===== src/rtl/sddr_pkg.sv =====
// rtl/sddr_pkg.sv - shared encodings, state types and helpers for the DDR3 bank scheduler
package sddr_pkg;

    localparam int CNT_W   = 16;
    localparam int A10_BIT = 10;

    localparam logic [3:0] CMD_NOP = 4'b0111;
    localparam logic [3:0] CMD_ACT = 4'b0011;
    localparam logic [3:0] CMD_RD  = 4'b0101;
    localparam logic [3:0] CMD_WR  = 4'b0100;
    localparam logic [3:0] CMD_PRE = 4'b0010;
    localparam logic [3:0] CMD_REF = 4'b0001;

    typedef enum logic {
        BANK_IDLE,
        BANK_ACTIVE
    } bank_state_t;

    typedef enum logic [2:0] {
        S_IDLE,
        S_PRE,
        S_ACT,
        S_COL,
        S_REF_PREA,
        S_REF
    } req_state_t;

    // Column onto the address pins: A10 is reserved for auto-precharge, so
    // column bits 10 and up shift to A11 and above.
    function automatic logic [31:0] col_to_addr(input logic [30:0] col);
        return {col[30:10], 1'b0, col[9:0]};
    endfunction

    function automatic logic [CNT_W-1:0] sat_dec(input logic [CNT_W-1:0] v);
        return (v == '0) ? v : v - CNT_W'(1);
    endfunction

endpackage


===== src/rtl/sddr_bank_tracker.sv =====
// rtl/sddr_bank_tracker.sv - open-row state and timing eligibility for one DDR3 bank
module sddr_bank_tracker
    import sddr_pkg::*;
#(
    parameter int ROW_BITS = 13,
    parameter int tRCD     = 5,
    parameter int tRP      = 5,
    parameter int tRAS     = 14,
    parameter int tWR      = 10,
    parameter int tRFC     = 64
) (
    input  logic                clk,
    input  logic                rst,
    input  logic [ROW_BITS-1:0] row,
    input  logic                act,
    input  logic                pre,
    input  logic                col,
    input  logic                col_write,
    input  logic                refresh,
    output logic                hit,
    output logic                open,
    output logic                act_ok,
    output logic                col_ok,
    output logic                pre_ok
);

    bank_state_t         state_q;
    logic [ROW_BITS-1:0] row_q;
    logic [CNT_W-1:0]    act_cnt;
    logic [CNT_W-1:0]    col_cnt;
    logic [CNT_W-1:0]    pre_cnt;
    logic [CNT_W-1:0]    pre_dec;

    assign pre_dec = sat_dec(pre_cnt);
    assign open    = (state_q == BANK_ACTIVE);
    assign hit     = open && (row_q == row);
    assign act_ok  = (act_cnt == '0);
    assign col_ok  = (col_cnt == '0);
    assign pre_ok  = (pre_cnt == '0);

    // Counters hold (gap - 1) at the issue edge so that zero means the gap is met.
    always_ff @(posedge clk or posedge rst) begin
        if (rst) begin
            state_q <= BANK_IDLE;
            row_q   <= '0;
            act_cnt <= '0;
            col_cnt <= '0;
            pre_cnt <= '0;
        end else begin
            if (refresh)
                act_cnt <= CNT_W'(tRFC - 1);
            else if (pre)
                act_cnt <= CNT_W'(tRP - 1);
            else
                act_cnt <= sat_dec(act_cnt);

            if (act)
                col_cnt <= CNT_W'(tRCD - 1);
            else
                col_cnt <= sat_dec(col_cnt);

            // A write extends the precharge hold but never shortens a pending tRAS.
            if (act)
                pre_cnt <= CNT_W'(tRAS - 1);
            else if (col && col_write && (pre_dec < CNT_W'(tWR - 1)))
                pre_cnt <= CNT_W'(tWR - 1);
            else
                pre_cnt <= pre_dec;

            if (act) begin
                state_q <= BANK_ACTIVE;
                row_q   <= row;
            end else if (pre) begin
                state_q <= BANK_IDLE;
            end
        end
    end

endmodule


===== src/rtl/sddr_bank_scheduler.sv =====
// rtl/sddr_bank_scheduler.sv - open-page DDR3 command scheduler with periodic refresh
module sddr_bank_scheduler
    import sddr_pkg::*;
#(
    parameter int BANK_BITS = 3,
    parameter int ROW_BITS  = 13,
    parameter int COL_BITS  = 10,
    parameter int tRCD      = 5,
    parameter int tRP       = 5,
    parameter int tRAS      = 14,
    parameter int tWR       = 10,
    parameter int tCCD      = 4,
    parameter int tRFC      = 64,
    parameter int tREFI     = 3120
) (
    input  logic                                  ddr_clock_i,
    input  logic                                  ddr_reset_i,
    input  logic                                  enable_i,
    input  logic                                  req_valid_i,
    output logic                                  req_ready_o,
    input  logic                                  req_write_i,
    input  logic [BANK_BITS+ROW_BITS+COL_BITS-1:0] req_addr_i,
    output logic [3:0]                            cmd_o,
    output logic [BANK_BITS-1:0]                  cmd_ba_o,
    output logic [ROW_BITS-1:0]                   cmd_addr_o,
    output logic                                  xfer_start_o,
    output logic                                  xfer_write_o,
    output logic                                  refresh_busy_o,
    output logic                                  refresh_overdue_o
);

    localparam int NB = 1 << BANK_BITS;
    localparam int AW = BANK_BITS + ROW_BITS + COL_BITS;

    logic [BANK_BITS-1:0] req_bank, lat_bank, cur_bank;
    logic [ROW_BITS-1:0]  req_row, lat_row, cur_row;
    logic [COL_BITS-1:0]  req_col, lat_col;
    logic                 lat_write;

    req_state_t           state_q, state_d;
    logic [3:0]           cmd_d;
    logic [BANK_BITS-1:0] ba_d;
    logic [ROW_BITS-1:0]  addr_d;
    logic                 xfer_start_d, xfer_write_d, ready_d;
    logic                 accept, do_act, do_pre, do_prea, do_col, do_ref, pending_clr;
    logic                 pending_q, pending_d, overdue_q, refi_expire;
    logic [CNT_W-1:0]     ccd_cnt, rfc_cnt, refi_cnt;

    logic [NB-1:0] hit_v, open_v, act_ok_v, col_ok_v, pre_ok_v;
    logic [NB-1:0] act_v, pre_v, col_v;

    assign req_bank = req_addr_i[AW-1 -: BANK_BITS];
    assign req_row  = req_addr_i[ROW_BITS+COL_BITS-1 -: ROW_BITS];
    assign req_col  = req_addr_i[COL_BITS-1:0];

    // Idle compares against the incoming request; later states work on the latched one.
    assign cur_bank = (state_q == S_IDLE) ? req_bank : lat_bank;
    assign cur_row  = (state_q == S_IDLE) ? req_row  : lat_row;

    assign refi_expire = (refi_cnt == '0);

    // Fan the single issued command out to the bank it targets.
    always_comb begin
        act_v = '0;
        pre_v = '0;
        col_v = '0;
        for (int b = 0; b < NB; b++) begin
            act_v[b] = do_act && (lat_bank == BANK_BITS'(b));
            pre_v[b] = do_prea || (do_pre && (lat_bank == BANK_BITS'(b)));
            col_v[b] = do_col && (lat_bank == BANK_BITS'(b));
        end
    end

    generate
        for (genvar b = 0; b < NB; b++) begin : g_bank
            sddr_bank_tracker #(
                .ROW_BITS (ROW_BITS),
                .tRCD     (tRCD),
                .tRP      (tRP),
                .tRAS     (tRAS),
                .tWR      (tWR),
                .tRFC     (tRFC)
            ) u_tracker (
                .clk       (ddr_clock_i),
                .rst       (ddr_reset_i),
                .row       (cur_row),
                .act       (act_v[b]),
                .pre       (pre_v[b]),
                .col       (col_v[b]),
                .col_write (lat_write),
                .refresh   (do_ref),
                .hit       (hit_v[b]),
                .open      (open_v[b]),
                .act_ok    (act_ok_v[b]),
                .col_ok    (col_ok_v[b]),
                .pre_ok    (pre_ok_v[b])
            );
        end
    endgenerate

    // Request/refresh FSM: next state and the command to drive on the next edge.
    always_comb begin
        state_d      = state_q;
        cmd_d        = CMD_NOP;
        ba_d         = '0;
        addr_d       = '0;
        xfer_start_d = 1'b0;
        xfer_write_d = 1'b0;
        do_act       = 1'b0;
        do_pre       = 1'b0;
        do_prea      = 1'b0;
        do_col       = 1'b0;
        do_ref       = 1'b0;
        pending_clr  = 1'b0;
        accept       = req_valid_i && req_ready_o && (state_q == S_IDLE);
        case (state_q)
            S_IDLE: begin
                if (accept) begin
                    if (hit_v[cur_bank])
                        state_d = S_COL;
                    else if (open_v[cur_bank])
                        state_d = S_PRE;
                    else
                        state_d = S_ACT;
                end else if (pending_q) begin
                    state_d = S_REF_PREA;
                end
            end
            S_PRE: begin
                if (pre_ok_v[lat_bank]) begin
                    cmd_d   = CMD_PRE;
                    ba_d    = lat_bank;
                    do_pre  = 1'b1;
                    state_d = S_ACT;
                end
            end
            S_ACT: begin
                if (act_ok_v[lat_bank]) begin
                    cmd_d   = CMD_ACT;
                    ba_d    = lat_bank;
                    addr_d  = lat_row;
                    do_act  = 1'b1;
                    state_d = S_COL;
                end
            end
            S_COL: begin
                if (col_ok_v[lat_bank] && (ccd_cnt == '0)) begin
                    cmd_d        = lat_write ? CMD_WR : CMD_RD;
                    ba_d         = lat_bank;
                    addr_d       = ROW_BITS'(col_to_addr(31'(lat_col)));
                    xfer_start_d = 1'b1;
                    xfer_write_d = lat_write;
                    do_col       = 1'b1;
                    state_d      = S_IDLE;
                end
            end
            S_REF_PREA: begin
                if (|open_v) begin
                    if (&pre_ok_v) begin
                        cmd_d           = CMD_PRE;
                        addr_d[A10_BIT] = 1'b1;
                        do_prea         = 1'b1;
                    end
                end else if (&act_ok_v) begin
                    cmd_d   = CMD_REF;
                    do_ref  = 1'b1;
                    state_d = S_REF;
                end
            end
            S_REF: begin
                if (rfc_cnt == '0) begin
                    pending_clr = 1'b1;
                    state_d     = S_IDLE;
                end
            end
            default: state_d = S_IDLE;
        endcase

        // A fresh expiry wins over the clear so a back-to-back interval is not lost.
        pending_d = pending_q;
        if (pending_clr)
            pending_d = 1'b0;
        if (refi_expire)
            pending_d = 1'b1;

        ready_d = enable_i && !pending_d && (state_d == S_IDLE);
    end

    // FSM state and registered command/handshake outputs.
    always_ff @(posedge ddr_clock_i or posedge ddr_reset_i) begin
        if (ddr_reset_i) begin
            state_q      <= S_IDLE;
            cmd_o        <= CMD_NOP;
            cmd_ba_o     <= '0;
            cmd_addr_o   <= '0;
            xfer_start_o <= 1'b0;
            xfer_write_o <= 1'b0;
            req_ready_o  <= 1'b0;
        end else begin
            state_q      <= state_d;
            cmd_o        <= cmd_d;
            cmd_ba_o     <= ba_d;
            cmd_addr_o   <= addr_d;
            xfer_start_o <= xfer_start_d;
            xfer_write_o <= xfer_write_d;
            req_ready_o  <= ready_d;
        end
    end

    // Capture the accepted request for the PRE/ACT/column sequence.
    always_ff @(posedge ddr_clock_i or posedge ddr_reset_i) begin
        if (ddr_reset_i) begin
            lat_bank  <= '0;
            lat_row   <= '0;
            lat_col   <= '0;
            lat_write <= 1'b0;
        end else if (accept) begin
            lat_bank  <= req_bank;
            lat_row   <= req_row;
            lat_col   <= req_col;
            lat_write <= req_write_i;
        end
    end

    // Global column spacing, refresh recovery and refresh interval timers.
    always_ff @(posedge ddr_clock_i or posedge ddr_reset_i) begin
        if (ddr_reset_i) begin
            ccd_cnt   <= '0;
            rfc_cnt   <= '0;
            refi_cnt  <= CNT_W'(tREFI);
            pending_q <= 1'b0;
            overdue_q <= 1'b0;
        end else begin
            ccd_cnt   <= do_col ? CNT_W'(tCCD - 1) : sat_dec(ccd_cnt);
            rfc_cnt   <= do_ref ? CNT_W'(tRFC - 1) : sat_dec(rfc_cnt);
            refi_cnt  <= refi_expire ? CNT_W'(tREFI) : refi_cnt - CNT_W'(1);
            pending_q <= pending_d;
            if (refi_expire && pending_q)
                overdue_q <= 1'b1;
        end
    end

    assign refresh_busy_o    = pending_q;
    assign refresh_overdue_o = overdue_q;

endmodule


===== config.mk =====
export PLATFORM = ihp-sg13g2
export DESIGN_NAME = sddr_bank_scheduler
export DESIGN_NICKNAME = d
export VERILOG_FILES = /design/src/rtl/sddr_pkg.sv /design/src/rtl/sddr_bank_tracker.sv /design/src/rtl/sddr_bank_scheduler.sv
export SDC_FILE = /design/constraint.sdc
export NUM_CORES = 2
export LEC_CHECK = 0
export BUFFER_PORTS_ARGS = -buffer_cell sg13g2_buf_2
export CAP_MARGIN = 20
export CORE_MARGIN = 17
export CORE_UTILIZATION = 55
export CTS_CLUSTER_SIZE = 5
export DETAILED_ROUTE_END_ITERATION = 7
export PLACE_DENSITY = 0.85
export SYNTH_ARGS = -nofsm -noshare
export SYNTH_HDL_FRONTEND = slang
export SYNTH_SLANG_ARGS = --single-unit

===== constraint.sdc =====
create_clock -name ddr_clock_i -period 27.3 [get_ports ddr_clock_i]
set_clock_uncertainty 0.1 [all_clocks]
set_input_delay 2.73 -clock ddr_clock_i [delete_from_list [all_inputs] [get_ports ddr_clock_i]]
set_output_delay 2.73 -clock ddr_clock_i [all_outputs]
set_load 0.01 [all_outputs]

==> summary.md <==
| Metric | Value |
|---|---|
| Synth Net Count | `3326` |
| FF-to-FF path depth | `13` |
| I/O Buffers | `54` |
| Critical path endpoint category | `asynchronous set/reset pin` |
| Leak Pwr | `2901 nW` |
| CTS root buf | `buf_16` |
| Initial Util | `a little under three fifths` |
| Hold Path Depth | `1` |
| Min-delay src | `refresh_overdue_o$_DFFE_PP0P_` |
| # DRC | `0` |
| RSZ-0062 raised after global routing | `false` |
| Wire length on Metal2 | `55200 um` |
| Hold WC Path Type | `reg -> reg` |
| Worst-Margin Slew | `922.4 ps` |
| Crit path buf inv count | `8` |
| Fraction of layout instances using a drive strength above 1 | `8.555%` |
| Max Freq | `0.2313 GHz` |
| DIE HEIGHT | `between 300 and 400 um` |
| Metal3 wire len | `46500 um` |
| Core box area | `between 0.09 and 0.1 mm^2` |
| Synthesis Warnings | `1` |
| Mapped Area | `0.05605 mm^2` |
| Rel. slew slack | `a little over three fifths` |
| Nets | `3414` |
| Vias per std cell | `7.306` |
| Final cycle utilization of the critical path | `15.84%` |
| Aggregate routed wire length | `roughly 110000 um` |
| Critical path's largest stage delay | `270 ps` |
| Number of cells on the critical path | `8` |
| Crit path from | `ddr_reset_i` |
| CP max stage cell | `buf_1` |
| Initial antenna violation count | `0` |
| Register area share after synthesis | `52.27%` |
| Most used cell, CP | `buf_1` |
| Syn_area_per_cell | `17.01 um^2` |
| Largest vdd supply drop | `roughly 900 uV` |
| Avg WL per Cell | `32.90 um` |
| Slew Viols, Final | `0` |
| Max FO, Critical Path | `8` |
| Max-cap violations | `0` |
| Horiz. Die Dim | `353.2 um` |
| Total clock sinks | `598` |
| Die footprint | `between 0.1 and 0.15 mm^2` |
| Vias in the first global route | `23759` |
| CP Class | `in -> async` |
| Critical Path RT | `27410 ps` |
| Area Growth Syn to Fin | `11.86%` |
| # IOs | `56` |
| Post-route antenna net violation count | `0` |
| Num rows | `83` |
| Setup violators final | `0` |
| # hold bufs at CTS | `0` |
| Crit-path cells | `buf_2 > inv_1 > buf_1 > buf_1 > buf_1 > buf_1 > buf_1 > buf_1` |
| # H-tree levels | `5` |
| Post-CTS sizing | `0` |
| Clk buf depth | `4` |
| Initial DRT Pass Iterations | `5` |
| Drt initial violations | `1953` |
| Mapped Cells | `around 3300` |
| Via count | `24766` |
| Worst-path clk slew | `20 ps` |
| Final Hold Viols | `0` |
| First-pass GRT wire length | `171500 um` |
| Crit path max-delay family | `buffers and inverters` |
| Inserted Diodes | `0` |
| Netlist cell types | `40` |
| Crit path arrival time | `4430 ps` |
| Worst skew pair latency | `400 ps` |
| Wire length on Metal4 | `between 9000 and 10000 um` |
| Largest net degree at the start of global routing | `17` |
| Inserted Clock Buffers | `169` |
| Setup bufs post-CTS | `0` |
| # Taps | `0` |
| Min Tclk post-route | `4323 ps` |
| Pwr dens | `58.41 mW/mm^2` |
| CTS tree | `built` |
| Post-DP HPWL | `73440 um` |
| Worst R2R Start | `lat_bank[0]$_DFFE_PP0P_` |
| Post-route setup TNS | `0 ps` |
| Gr ovfl total | `0` |
| Post-layout util | `62.70%` |
| Flops & latches, synth | `598` |
| Max-fanout violation count | `1` |
| Final GP Congestion | `0.6169` |
| Worst setup SP type | `primary input` |
| Total track usage | `between 10% and 20%` |
| Status | `finished, violations left` |
| Violated checks | `fanout limit` |
## worst reg2reg max path, stage by stage (launching register included)
cell and delay [ps]:
dfrbpq_1 280, buf_1 140, nor3_1 580, nand4_1 390, nand4_1 140, a221oi_1 100, or3_1 240, nor4_1 720
buf_1 350, buf_1 200, buf_1 160, buf_1 170, buf_1 200, nor2_1 80
## state kept, by name, indices dropped and copies added, names as in the netlist
signal	flops
g_bank.u_tracker.row_q	104
lat_col	10
state_q	3
ccd_cnt	16
cmd_addr_o	13
g_bank.u_tracker.open	8
g_bank.u_tracker.pre_cnt	128
g_bank.u_tracker.col_cnt	128
lat_bank	3
refi_cnt	16
refresh_overdue_o	1
cmd_ba_o	3
rfc_cnt	16
refresh_busy_o	1
g_bank.u_tracker.act_cnt	128
lat_row	13
req_ready_o	1
lat_write	1
xfer_write_o	1
xfer_start_o	1
cmd_o	3
## synthesized netlist by cell type
master      n  area share [%]
a22oi_1    50            0.97
nand2_2    14            0.27
nor3_1    136             2.2
nor4_2     22            0.85
nor2_2      6            0.12
a21o_1     21            0.48
buf_2      85             1.4
tielo       1           0.013
and4_1     11            0.28
or2_2       1           0.019
inv_1     127             1.2
nor2b_1    94             1.5
xor2_1    147             3.8
nor4_1     74             1.4
nor2b_2     1           0.023
nand3b_1   21            0.48
buf_16      1           0.081
or2_1      48            0.78
or3_1      31            0.70
buf_1     210             2.7
mux2_1     66             2.1
nand4_1    69             1.3
nand2b_2    1           0.026
a221oi_1   34            0.88
and3_1      7            0.16
buf_4      28            0.73
nand2_1   185             2.4
dfrbpq_1  598              52
a21oi_1   212             3.4
buf_8      30             1.3
inv_4       1           0.019
xnor2_1   136             3.5
nand3_1    44            0.71
nor3_2     12            0.35
o21ai_1   207             3.4
nand2b_1   90             1.5
and2_1     29            0.47
or4_1      25            0.65
mux4_1      1           0.068
nor2_1    419             5.4
## through the flow
stage | total power, mW | hold slack, ps | instance area (um^2) | instances | worst slack [ps]
finish | 3.663 | 182.5 | 62700 | 3390 | 22980
global route | 3.773 | 194.7 | 62700 | 3390 | 22880
CTS | 3.640 | 183.8 | 62700 | 3390 | 23010
detailed placement | 2.320 | 179.4 | 54660 | 3212 | 22620
global placement | 2.292 | 168.9 | 54660 | 3212 | 22680
floorplan | 2.249 | 155.6 | 56050 | 3295 | 14230
## cell usage in the layout, fill, tap and decap left out, drive strengths merged
| cell | instances |
|---|---|
| a21o | 21 |
| a21oi | 212 |
| a221oi | 34 |
| a22oi | 50 |
| and2 | 29 |
| and3 | 7 |
| and4 | 11 |
| buf | 448 |
| dfrbpq | 598 |
| inv | 129 |
| mux2 | 66 |
| mux4 | 1 |
| nand2 | 199 |
| nand2b | 91 |
| nand3 | 44 |
| nand3b | 21 |
| nand4 | 69 |
| nor2 | 425 |
| nor2b | 95 |
| nor3 | 148 |
| nor4 | 96 |
| o21ai | 207 |
| or2 | 49 |
| or3 | 31 |
| or4 | 25 |
| tielo | 1 |
| xnor2 | 136 |
| xor2 | 147 |
## layer usage
metal	share of wire [%]	GRT usage [%]
Metal2	49	28.91
Metal3	42	17.08
Metal4	8.4	0.9173
Metal5	0.38	0
## where the power goes
group          switching [mW]  internal [mW]  total (mW)
Clock                   0.353          0.940        1.30
Combinational           0.347          0.268       0.615
Sequential              0.187           1.56        1.75
## final timing paths
| kind | to | slack [ps] |
|---|---|---|
| worst min-delay path | refresh_overdue_o$_DFFE_PP0P_ | 180 |
| worst max-delay path | rfc_cnt[3]$_DFFE_PP0P_ | 22980 |
| min in group asynchronous | g_bank[7].u_tracker.pre_cnt[4]$_DFF_PP0_ | 2540 |
| max in group ddr_clock_i | req_ready_o$_DFF_PP0_ | 23060 |
| worst max register to register | g_bank[0].u_tracker.col_cnt[8]$_DFFE_PP0P_ | 23320 |
| worst min register to register | refresh_overdue_o$_DFFE_PP0P_ | 180 |
## area by class of cell
class	count	area, um^2
Clock buffer	177	8029
Clock inverter	1	7.258
Fill cell	4384	37300
Inverter	128	702.2
Multi-Input combinational cell	2214	22590
Sequential cell	598	29300
Tie cell	1	7.258
Timing Repair Buffer	271	2065
## kinds of logic after synthesis
logic type,share of synthesized area (%)
AND/OR/NAND/NOR,21.67
multiplexers,2.204
AO/OA/AOI/OAI,9.106
other,0.01295
flip-flops,52.27
XOR/XNOR,7.329
buffers and inverters,7.416
Note: power is estimated with default switching activity, not from simulation.
